<file path="src/rtl/uart_pkg.sv">
// rtl/uart_pkg.sv - shared UART constants, one-hot state encoding and parity helper
package uart_pkg;

    localparam int c_DEFAULT_CYCLES_PER_BIT = 434;
    localparam int c_DATA_W                 = 8;
    localparam int c_IDX_W                  = $clog2(c_DATA_W);

    // One-hot encoding, also used by the receiver
    typedef enum logic [4:0] {
        ST_IDLE   = 5'b00001,
        ST_START  = 5'b00010,
        ST_DATA   = 5'b00100,
        ST_PARITY = 5'b01000,
        ST_STOP   = 5'b10000
    } uart_state_t;

    function automatic logic calc_parity(input logic [c_DATA_W-1:0] data, input logic odd);
        return (^data) ^ odd;
    endfunction

endpackage

</file>
<file path="src/rtl/uart_baud_cnt.sv">
// rtl/uart_baud_cnt.sv - bit-period counter; tick marks the last cycle of each serial bit
module uart_baud_cnt #(
    parameter int c_CYCLES_PER_BIT = 434
) (
    input  logic clk,
    input  logic rst,
    input  logic clr,
    output logic tick
);

    localparam int CNT_W = $clog2(c_CYCLES_PER_BIT * 2);
    localparam logic [CNT_W-1:0] LAST = CNT_W'(c_CYCLES_PER_BIT - 1);

    logic [CNT_W-1:0] cnt;

    assign tick = (cnt == LAST);

    // Wraps exactly on each bit boundary so the frame cannot drift
    always_ff @(posedge clk) begin
        if (rst || clr) begin
            cnt <= '0;
        end else if (tick) begin
            cnt <= '0;
        end else begin
            cnt <= cnt + CNT_W'(1);
        end
    end

endmodule

</file>
<file path="src/rtl/uart_tx.sv">
// rtl/uart_tx.sv - 8-bit UART transmitter with optional parity and one or two stop bits
module uart_tx
    import uart_pkg::*;
#(
    parameter int c_CYCLES_PER_BIT = c_DEFAULT_CYCLES_PER_BIT,
    parameter int c_STOP_BITS      = 1
) (
    input  logic                i_CLK,
    input  logic                i_RST,
    input  logic                i_TX_DV,
    input  logic [c_DATA_W-1:0] i_TX_BYTE,
    input  logic                i_PARITY_EN,
    input  logic                i_PARITY_ODD,
    output logic                o_TX_SERIAL,
    output logic                o_TX_ACTIVE,
    output logic                o_TX_READY,
    output logic                o_TX_DONE
);

    localparam logic [c_IDX_W-1:0] LAST_DATA = c_IDX_W'(c_DATA_W - 1);
    localparam logic [c_IDX_W-1:0] LAST_STOP = c_IDX_W'(c_STOP_BITS - 1);

    uart_state_t         state, state_next;
    logic [c_DATA_W-1:0] data_q, data_next;
    logic                par_en_q, par_en_next;
    logic                odd_q, odd_next;
    logic [c_IDX_W-1:0]  idx, idx_next;
    logic                serial_next;
    logic                done_next;
    logic                bit_tick;

    uart_baud_cnt #(
        .c_CYCLES_PER_BIT(c_CYCLES_PER_BIT)
    ) u_baud (
        .clk (i_CLK),
        .rst (i_RST),
        .clr (state == ST_IDLE),
        .tick(bit_tick)
    );

    always_ff @(posedge i_CLK) begin
        if (i_RST) begin
            state       <= ST_IDLE;
            data_q      <= '0;
            par_en_q    <= 1'b0;
            odd_q       <= 1'b0;
            idx         <= '0;
            o_TX_SERIAL <= 1'b1;
            o_TX_ACTIVE <= 1'b0;
            o_TX_READY  <= 1'b1;
            o_TX_DONE   <= 1'b0;
        end else begin
            state       <= state_next;
            data_q      <= data_next;
            par_en_q    <= par_en_next;
            odd_q       <= odd_next;
            idx         <= idx_next;
            o_TX_SERIAL <= serial_next;
            o_TX_ACTIVE <= (state_next != ST_IDLE);
            o_TX_READY  <= (state_next == ST_IDLE);
            o_TX_DONE   <= done_next;
        end
    end

    always_comb begin
        state_next  = state;
        data_next   = data_q;
        par_en_next = par_en_q;
        odd_next    = odd_q;
        idx_next    = idx;
        done_next   = 1'b0;

        case (state)
            ST_IDLE: begin
                idx_next = '0;
                if (i_TX_DV) begin
                    data_next   = i_TX_BYTE;
                    par_en_next = i_PARITY_EN;
                    odd_next    = i_PARITY_ODD;
                    state_next  = ST_START;
                end
            end
            ST_START: begin
                if (bit_tick) begin
                    state_next = ST_DATA;
                end
            end
            ST_DATA: begin
                if (bit_tick) begin
                    if (idx == LAST_DATA) begin
                        idx_next   = '0;
                        state_next = par_en_q ? ST_PARITY : ST_STOP;
                    end else begin
                        idx_next = idx + c_IDX_W'(1);
                    end
                end
            end
            ST_PARITY: begin
                if (bit_tick) begin
                    state_next = ST_STOP;
                end
            end
            ST_STOP: begin
                // idx is reused to count stop bits
                if (bit_tick) begin
                    if (idx == LAST_STOP) begin
                        idx_next   = '0;
                        state_next = ST_IDLE;
                        done_next  = 1'b1;
                    end else begin
                        idx_next = idx + c_IDX_W'(1);
                    end
                end
            end
            default: begin
                state_next = ST_IDLE;
                idx_next   = '0;
            end
        endcase
    end

    // Line level is decided from the next state so the output can be a plain flop
    always_comb begin
        serial_next = 1'b1;
        case (state_next)
            ST_START:  serial_next = 1'b0;
            ST_DATA:   serial_next = data_next[idx_next];
            ST_PARITY: serial_next = calc_parity(data_next, odd_next);
            default:   serial_next = 1'b1;
        endcase
    end

endmodule
</file>
<file path="config.mk">
export PLATFORM = asap7
export DESIGN_NAME = uart_tx
export DESIGN_NICKNAME = d
export VERILOG_FILES = /design/src/rtl/uart_pkg.sv /design/src/rtl/uart_baud_cnt.sv /design/src/rtl/uart_tx.sv
export SDC_FILE = /design/constraint.sdc
export NUM_CORES = 1
export LEC_CHECK = 0
export ABC_AREA = 1
export BUFFER_PORTS_ARGS = -buffer_cell BUFx3_ASAP7_75t_R
export CORE_MARGIN = 1.2
export CORE_UTILIZATION = 30
export CORNER = TC
export DETAILED_ROUTE_END_ITERATION = 7
export PLACE_DENSITY_LB_ADDON = 0.08
export SLEW_MARGIN = 20
export SYNTH_ARGS = -nofsm -noshare
export SYNTH_HDL_FRONTEND = slang
export SYNTH_HIERARCHICAL = 1
export SYNTH_MINIMUM_KEEP_SIZE = 0
export SYNTH_SLANG_ARGS = --single-unit
</file>
<file path="constraint.sdc">
# times in ps, capacitances in fF
create_clock -name i_CLK -period 480 [get_ports i_CLK]
set_input_delay 96 -clock i_CLK [delete_from_list [all_inputs] [get_ports i_CLK]]
set_output_delay 96 -clock i_CLK [all_outputs]
set_load 5 [all_outputs]
</file>
==> metrics.md, run 1 <==
| Metric | Value |
|---|---|
| Status | completed |
| Netlist Area Pre-Place | 30.2 µm² |
| FF-to-FF Start | u_baud/cnt[0] |
| DR WL M3 | 237 µm |
| GP Congestion | 0.532 |
| Initial Utilization | 31.1% |
| Static leakage | 26.5 nW |
| DR WL/cell | 1.43 µm |
| Setup_tns | 0 ps |
| Die Span X | 12.4 µm |
| Tmin final | 384 ps |
| Worst Path Buf+Inv | 2 |
| Worst-path clk slew | 31 ps |
| Skew-Pair Late Insertion Delay | 51 ps |
| Tightest Pin Transition | 139 ps |
| Kind of cell adding the most delay to the critical path | simple AND/OR/NAND/NOR gates |
| DR vias | 1789 |
| CTS buffer count | 5 |
| Root buf cell | BUFx2 |
| Synth Warn # | 33 |
| Top-area cell type share of the netlist area | 29.9% |
| RSZ-0062 raised after global routing | false |
| Commonest non-fill, non-tap cell in the layout | INVx1 |
| Clk buf depth | 2 |
| CTS HTree Levels | 2 |
| Post-DR vias/cell | 5.45 |
| CP max-delay cell | DFFHQNx1 |
| Vias in the first global route | 1756 |
| Largest net degree at the start of global routing | 15 |
| Total track usage | 4.08% |
| Seq/Total Area, Yosys | 29.9% |
| CP Capture Type | flip-flop |
| Synth Register Bits | 31 |
| First-pass GRT wire length | 790 µm |
| Fmax | 2610 MHz |
| Max-cap violation count | 0 |
| Buffers added on ports | 16 |
| Syn Area/Cell | 0.126 µm² |
| Peak supply drop | 1.35 mV |
| Clock sinks | 31 |
| M2 WL | 197 µm |
| Hold_sp | data_q[4] |
| Hold Buf Count CTS | 0 |
| Slew margin rel. | 56.5% |
| Diodes inserted | 0 |
| Area of the multi-input gates | 18.3 µm² |
| Synth area leader | DFFHQNx1 |
| Worst Hold Path Cells | 3 |
| Clk_skew | 4.75 ps |
| Arrival time worst endpoint | 432 ps |
| Pre-CTS setup slack | 99.4 ps |
| Fillers | 512 |
| Area growth, synth to finish | 11.0% |
| Critical path launch point type | flip-flop |
| Pwr/cell area | 5420 nW/µm² |
| Fin nets | 269 |
| R2R setup slack | 96 ps |
| Core ar. | 97.1 µm² |
| M4 WL | 17 µm |
| Finish-stage setup viols | 0 |
| HPWL after DPL | 381 µm |
| Max FO, Critical Path | 6 |
| R2R cell count | 14 |
| Ranking of synthesized cells by area | DFFHQNx1 (30%), NOR2x1 (9.3%), OAI21x1 (7.3%) |
| # rows | 36 |
| Asr flop ratio synth | 0% |
| Ys flop type | DFFHQNx1 |
| Post-CTS setup buffers | 0 |
| Slew Limit Fails | 0 |
| DRC violations left | 0 |
| DRT Wirelength | 468 µm |
| Post_cts resized | 0 |
| Reg area | 9.04 µm² |
| Die H | 12.4 µm |
| 1st-iter DRT viols | 23 |
| CP cell instances | INVx3 -> AND2x4 -> NAND3x2 -> NOR2x1 -> AND4x1 -> NOR2x1 -> OAI21x1 -> NAND2x1 -> INVx1 -> NOR2x1 -> OAI21x1 -> AOI21x1 -> AOI21x1 -> OAI21x1 |
| Worst Path Required | 528 ps |
| CTS tree | done |
| Post-DRT Antenna Nets | 0 |
| I/O Pins | 17 |
| Final hold vios | 0 |
| Most frequent cells in the layout | INVx1 (39), NOR2x1 (32), DFFHQNx1 (31) |
| Hold Worst Slack | 68.9 ps |
| Hold path endpoint | data_q[4] |
| GRT overflow | 0 |
| Share of cells above drive strength 1 | 27.3% |
| RR Endpoint | o_TX_SERIAL |
| Setup CP Type | flip-flop to flip-flop |
| Worst Setup SP | u_baud/cnt[0] |
| Post-Synthesis Cells | 240 |
| Worst Hold Class | flip-flop to flip-flop |
| Final Cycle Share | 79.9% |
| Yosys cell types | 34 |
| DIE AREA | 155 µm² |
| Final Worst Setup Slack | 96.4 ps |
| DR pass1 iterations | 3 |
| Syn_nets | 253 |
| Crit-path max cell delay | 78 ps |
report_power, final:
| part | internal [mW] | switching (mW) |
|---|---|---|
| clock network | 0.0231 | 0.0258 |
| logic | 0.0201 | 0.0305 |
| registers | 0.0799 | 0.00228 |
flip-flops by register name (all words and copies together) (netlist names):
signal	count
o_TX_ACTIVE	1
u_baud/cnt	10
state	4
data_q	8
odd_q	1
o_TX_READY	1
idx	3
o_TX_DONE	1
par_en_q	1
o_TX_SERIAL	1
cells in the mapped netlist, types with 2 or more instances:
cell / instances
XOR2x2: 11
OR3x1: 2
NAND3x1: 12
DFFHQNx1: 31
INVx1: 39
BUFx2: 3
AND2x2: 8
NOR2x1: 32
NOR2x2: 9
NAND2x2: 3
OA21x2: 2
BUFx6f: 2
INVx2: 2
OAI21x1: 19
AND3x1: 6
XNOR2x2: 5
AO21x1: 2
NAND2x1: 23
AOI21x1: 12
INVx3: 3
worst register-to-register path, stage by stage (launching register included):
cell	delay [ps]
DFFHQNx1	78
INVx3	17
AND2x4	23
NAND3x2	10
NOR2x1	31
AND4x1	45
NOR2x1	22
OAI21x1	17
NAND2x1	26
INVx1	35
NOR2x1	18
OAI21x1	17
AOI21x1	14
AOI21x1	16
OAI21x1	12
metal layers:
metal	global-route usage, %	up-vias	part of all wire, %
M7	0	-	0
M6	0	0	0
M5	1.41	0	3.4
M4	1.28	17	3.6
M3	8.42	39	51
M2	8.71	962	42
M1	-	771	-
through the flow:
stage / area [µm²] / power (mW) / std cells / utilization [%]
6_report: 33.5 / 0.182 / 328 / 34.5
4_1_cts: 33.5 / 0.184 / 328 / 34.5
5_1_grt: 33.5 / 0.189 / 328 / 34.5
3_5_place_dp: 32.8 / 0.137 / 321 / 33.8
2_1_floorplan: 30.2 / 0.131 / 240 / -
3_3_place_gp: 32.8 / 0.137 / 321 / 33.8
worst max-delay path by stage:
stage	end	slack [ps]	depth (start not counted)
global route	o_TX_SERIAL	76	14
global placement	o_TX_SERIAL	104	14
floorplan	o_TX_SERIAL	115	15
CTS	o_TX_SERIAL	98	14
detailed placement	o_TX_SERIAL	99	13
finish	o_TX_SERIAL	96	14
area by class of cell:
cell class / count / share of cell area (%)
Clock buffer: 7 / 2.04
Multi-Input combinational cell: 158 / 54.5
Timing Repair Buffer: 16 / 4.17
Tap cell: 72 / 6.26
Sequential cell: 31 / 27.0
Inverter: 44 / 6.09
logic make-up after synthesis:
family / count (synthesis) / share of synthesized area (%)
flip-flops: 31 / 29.9
AND/OR/NAND/NOR: 100 / 35.4
AO/OA/AOI/OAI: 41 / 16.0
buffers and inverters: 51 / 9.60
XOR/XNOR: 17 / 9.07
Power figures use the tool's default switching activity.
==> inputs of run 2 (changes only) <==
- clock period: 480 -> 319 ps (I/O delays scaled with it)
==> run 2 against run 1 <==
Net effect:
- power grew 58%
- sequential power grew 50%
- first-iteration DRC count grew 110%
- clock-buffer cell count grew 1
- register-to-register slack lost 96 ps
- sequential share of layout area shrank 3.0 points
- highest routed layer unchanged
==> metrics.md, run 2 (synthesis gave the netlist of run 1 again) <==
| Metric | Value |
|---|---|
| DR pass1 iterations | 3 (unchanged) |
| CTS tree | done |
| Flip-flop count of the largest register after layout | 10 (unchanged) |
| Tightest Pin Transition | 59.8 ps (-79.5 ps) |
| Worst Hold Class | input pin to flip-flop |
| CTS HTree Levels | 2 (unchanged) |
| Commonest non-fill, non-tap cell in the layout | BUFx3 |
| Top reg by flops | u_baud/cnt |
| Die H | 12.4 µm (unchanged) |
| Worst-path clk slew | 33 ps (+2 ps) |
| Overall power | 0.288 mW (+58%) |
| Final hold vios | 0 (unchanged) |
| Area growth, synth to finish | 25.1% |
| Arrival time worst endpoint | 366 ps (-66 ps) |
| Fin nets | 313 (+16%) |
| Status | completed |
| Setup CP Type | flip-flop to flip-flop |
| Root buf cell | BUFx2 |
| Hold Buf Count CTS | 0 (unchanged) |
| DR WL/cell | 1.40 µm (-2.1%) |
| First-pass GRT wire length | 878 µm (+11%) |
| Initial Utilization | 31.1% (unchanged) |
| Max FO, Critical Path | 6 (unchanged) |
| Vias in the first global route | 1993 (+13%) |
| RSZ-0062 raised after global routing | true |
| Crit-path max cell delay | 65 ps (-13 ps) |
| Skew-Pair Late Insertion Delay | 53 ps (+2 ps) |
| Clk buf depth | 2 (unchanged) |
| Clock sinks | 31 (unchanged) |
| Max-cap violation count | 0 (unchanged) |
| Worst Path Required | 367 ps (-162 ps) |
| Core ar. | 97.1 µm² (unchanged) |
| Pwr/cell area | 7620 nW/µm² (+41%) |
| CP Capture Type | flip-flop |
| Cell mode on critical path | OAI21x1 |
| I/O Pins | 17 (unchanged) |
| Total track usage | 4.53% (+0.45 points) |
| Finish-stage setup viols | 0 (unchanged) |
| Final Cycle Share | 99.9% (+20 points) |
| Top Registers | u_baud/cnt x10, data_q x8, state x4 |
| M2 WL | 210 µm (+6.6%) |
| Fmax | 3140 MHz (+20%) |
| DR vias | 1915 (+7.0%) |
| Fin util | 38.9% (+4.4 points) |
| Largest net degree at the start of global routing | 15 (unchanged) |
| # rows | 36 (unchanged) |
| Buffers added on ports | 16 (unchanged) |
| 1st-iter DRT viols | 48 (+110%) |
| M4 WL | 26 µm (+53%) |
| Peak supply drop | 1.92 mV (+42%) |
| Highest metal used | M5 |
| Fillers | 503 (-1.8%) |
| Static leakage | 34.6 nW (+31%) |
| DRT Wirelength | 521 µm (+11%) |
| DR WL M3 | 267 µm (+13%) |
| Die Span X | 12.4 µm (unchanged) |
| Critical path launch point type | flip-flop |
| Tmin final | 319 ps (-65.0 ps) |
| GRT overflow | 0 (unchanged) |
| HPWL after DPL | 431 µm (+13%) |
| CP cell instances | INVx3 -> AND2x4 -> NAND3x2 -> NOR2x2 -> AND4x1 -> NOR2x1 -> OAI21x1 -> NAND2x2 -> INVx3 -> NOR2x1 -> OAI21x1 -> AOI21x1 -> AOI21x1 -> OAI21x1 |
| CTS buffer count | 5 (unchanged) |
| Share of cells above drive strength 1 | 39.5% (+12 points) |
| CP max-delay cell | DFFHQNx1 |
| Post-DRT Antenna Nets | 0 (unchanged) |
| Most frequent cells in the layout | BUFx3 (58), INVx1 (38), NOR2x1 (31), DFFHQNx1 (31), NAND2x1 (22) |
| DIE AREA | 155 µm² (unchanged) |
| Slew margin rel. | 81.3% (+25 points) |
| Clk_skew | 5.70 ps (+0.949 ps) |
| GP Congestion | 0.527 (-0.79%) |
| Slew Limit Fails | 0 (unchanged) |
| Post-DR vias/cell | 5.13 (-5.9%) |
| Diodes inserted | 0 (unchanged) |
| DRC violations left | 0 (unchanged) |
==> run 2: changes by cell type in the layout (fill, tap and decap cells not counted), sizes merged <==
cell,change
BUF,+45
==> run 2: path summary, 6_finish.rpt <==
check                                   start  depth (start not counted)            end  slack [ps]
worst max-delay path            u_baud/cnt[0]                         14    o_TX_SERIAL         0.4
worst min-delay path              i_PARITY_EN                          2       par_en_q          37
worst max register to register  u_baud/cnt[0]                         14    o_TX_SERIAL         0.4
worst min register to register  u_baud/cnt[5]                          2  u_baud/cnt[5]          79
==> run 2: final cells by class <==
cell class                      count  area (µm²)  share of cell area [%]
Timing Repair Buffer               60        5.37                    14.2
Multi-Input combinational cell    158        18.5                    49.0
Inverter                           44        2.07                    5.48
Clock buffer                        8       0.714                    1.89
Sequential cell                    31        9.04                    23.9
Tap cell                           72        2.10                    5.55
==> run 2: repair_timing <==
action / CTS / global route
gates cloned: 0 / 0
resized for setup: 1 / 1
endpoints found under the setup margin: 1 / 1
pin swaps: 3 / 4
setup buffers: 4 / 2
==> run 2: where the power goes <==
group / leakage [nW] / switching, mW / internal (mW)
logic: 26.9 / 0.0487 / 0.0403
clock network: 0.784 / 0.0408 / 0.0351
registers: 6.87 / 0.00297 / 0.120
total: 34.6 / 0.0924 / 0.196
==> run 2: through the flow <==
step                hold slack, ps  worst slack (ps)  setup TNS (ps)  std cells  instance area (µm²)
floorplan                     61.2             -18.2           -18.2        240                 30.3
global placement              79.2             -8.09           -8.09        359                 36.4
detailed placement            80.2             -6.68           -6.68        359                 36.4
CTS                           36.2             0.446               0        371                 37.5
global route                  33.0             -15.3           -15.3        373                 37.8
finish                        37.1             0.396               0        373                 37.8
==> run 2: worst max-delay path, delay by kind of cell, from the launching register on <==
family / cells / cell delay, ps
buf+inv: 2 / 30
flops: 1 / 65
compound gates: 5 / 75
simple gates: 7 / 142
==> run 2: routing by layer <==
metal	track usage, %	up-vias
M1	-	858
M2	9.37	995
M3	9.54	46
M4	1.62	16
M5	1.46	0
M6	0	0
M7	0	-
==> inputs of run 3 (changes only) <==
- CORE_ASPECT_RATIO: not set -> 1.2
==> run 3 against run 2 <==
Net effect:
- core utilization rose by 0.069 points
- global-route usage fell by 0.15 points
- via count fell by 1.4%
- cell area rose by 1.1%
- critical endpoint unchanged
==> metrics.md, run 3 (synthesis gave the netlist of run 1 again) <==
| Metric | Value |
|---|---|
| Overall power | 0.298 mW (+3.4%) |
| HPWL after DPL | 431 µm (about the same) |
| Fin nets | 312 (-0.32%) |
| Fillers | 510 (+1.4%) |
| Total track usage | 4.38% (-0.15 points) |
| Finish-stage setup viols | 0 (unchanged) |
| Diodes inserted | 0 (unchanged) |
| CTS tree | done |
| Peak supply drop | 2.60 mV (+36%) |
| Placed Area | 36.8 µm² (+1.2%) |
| Critical path launch point type | flip-flop |
| Worst-path clk slew | 20 ps (-13 ps) |
| Die H | 13.4 µm (+7.7%) |
| DR pass1 iterations | 4 (+1) |
| Final Worst Setup Slack | 4.04 ps (+3.64 ps) |
| Max FO, Critical Path | 4 (-2) |
| Static leakage | 34.8 nW (+0.63%) |
| Skew-Pair Late Insertion Delay | 54 ps (about the same) |
| Clk buf depth | 2 (unchanged) |
| Post-DR vias/cell | 4.97 (-3.2%) |
| Worst Hold Class | input pin to flip-flop |
| CTS buffer count | 5 (unchanged) |
| Tmin final | 315 ps (-3.64 ps) |
| Commonest non-fill, non-tap cell in the layout | BUFx3 |
| I/O Pins | 17 (unchanged) |
| Arrival time worst endpoint | 357 ps (-10 ps) |
| DIE AREA | 155 µm² (+0.13%) |
| Top Registers | u_baud/cnt x10, data_q x8, state x4 |
| Share of cells above drive strength 1 | 40.0% (+0.47 points) |
| Buffers added on ports | 16 (unchanged) |
| Status | completed |
| CTS HTree Levels | 2 (unchanged) |
| Most frequent cells in the layout | BUFx3 (55), INVx1 (38), DFFHQNx1 (31) |
| Clk_skew | 2.69 ps (-3.01 ps) |
| DR vias | 1888 (-1.4%) |
| GP Congestion | 0.560 (+6.1%) |
| GRT overflow | 0 (unchanged) |
| Setup CP Type | flip-flop to flip-flop |
| Root buf cell | BUFx4 |
| Slew margin rel. | 55.8% (-25 points) |
| CP Capture Type | flip-flop |
| Pwr/cell area | 7800 nW/µm² (+2.3%) |
| Core ar. | 98.0 µm² (+0.90%) |
| Fmax | 3170 MHz (+1.2%) |
| Max-cap violation count | 0 (unchanged) |
| First-pass GRT wire length | 861 µm (-1.9%) |
| Final hold vios | 0 (unchanged) |
| Worst Hold Path Cells | 2 (unchanged) |
| Worst Path Required | 361 ps (-6 ps) |
| RSZ-0062 raised after global routing | true |
| Hold Worst Slack | 39.9 ps (+2.80 ps) |
| Slew Limit Fails | 0 (unchanged) |
| # rows | 40 (+11%) |
| DRC violations left | 0 (unchanged) |
| Flip-flop count of the largest register after layout | 10 (unchanged) |
| Initial Utilization | 30.8% (-0.28 points) |
| DRT Wirelength | 514 µm (-1.3%) |
| Post-DRT Antenna Nets | 0 (unchanged) |
| Tightest Pin Transition | 141 ps (+81.5 ps) |
| 1st-iter DRT viols | 27 (-44%) |
| R2R cell count | 13 (-1) |
| Final Cell Area | 38.2 µm² (+1.1%) |
| Top reg by flops | u_baud/cnt |
| Die Span X | 11.6 µm (-7.0%) |
| Clock sinks | 31 (unchanged) |
| Vias in the first global route | 1901 (-4.6%) |
| Final Cycle Share | 98.7% (-1.1 points) |
| Pre-CTS setup slack | -9.06 ps (-2.39 ps) |
| Largest net degree at the start of global routing | 15 (unchanged) |
| DR WL/cell | 1.35 µm (-3.2%) |
| Area growth, synth to finish | 26.5% |
-- run 3: stage by stage --
| step | TNS (ps) | util [%] | std cells |
|---|---|---|---|
| global placement | -7.85 | 37.6 | 368 |
| floorplan | -18.2 | - | 240 |
| CTS | 0 | 38.8 | 378 |
| finish | 0 | 39.0 | 380 |
| global route | -10.5 | 39.0 | 380 |
| detailed placement | -9.06 | 37.6 | 368 |
-- run 3: report_power, final --
part	switching, mW	leakage (nW)	internal, mW
clock	0.0397	0.938	0.0428
sequential	0.00279	6.87	0.121
combinational	0.0510	27.0	0.0411
-- run 3: cell type report --
class / instances / area [µm²] / share of cell area, %
timing repair buffer: 59 / 5.39 / 14.1
multi-input combinational: 158 / 18.6 / 48.6
sequential: 31 / 9.04 / 23.7
tap: 80 / 2.33 / 6.10
inverter: 44 / 2.07 / 5.42
clock buffer: 8 / 0.816 / 2.14
-- run 3: per-layer routing --
layer	routed length (µm)	GRT usage (%)	vias up
M7	0	0	-
M6	0	0	0
M5	17	1.72	0
M4	13	1.05	15
M3	272	9.56	34
M2	210	8.84	982
M1	-	-	857
-- run 3: critical path, stage by stage (launching register included) --
cell and delay [ps]:
DFFHQNx1 63, INVx3 13, NOR2x2 13, INVx3 9, NOR2x2 20, BUFx6f 25, NAND3x1 10, NAND2x1 23
XNOR2x2 48, NOR2x2 16, OAI21x1 13, NAND3x1 20, NAND2x1 14, OAI21x1 13
-- run 3: timing repair --
action / CTS / global route
setup endpoints to repair: 1 / 1
resized for setup: 4 / 0
pin swaps: 4 / 3
hold endpoints to repair: 0 / 0
setup buffers: 2 / 2
hold buffers: 0 / 0
cloned: 0 / 0
-- run 3: path summary, 6_finish.rpt --
check / startpoint / to / slack, ps
worst max-delay path: state[1] / o_TX_SERIAL / 4
worst min-delay path: i_RST / state[1] / 40
worst max register to register: state[1] / o_TX_SERIAL / 4
worst min register to register: u_baud/cnt[9] / u_baud/cnt[9] / 69
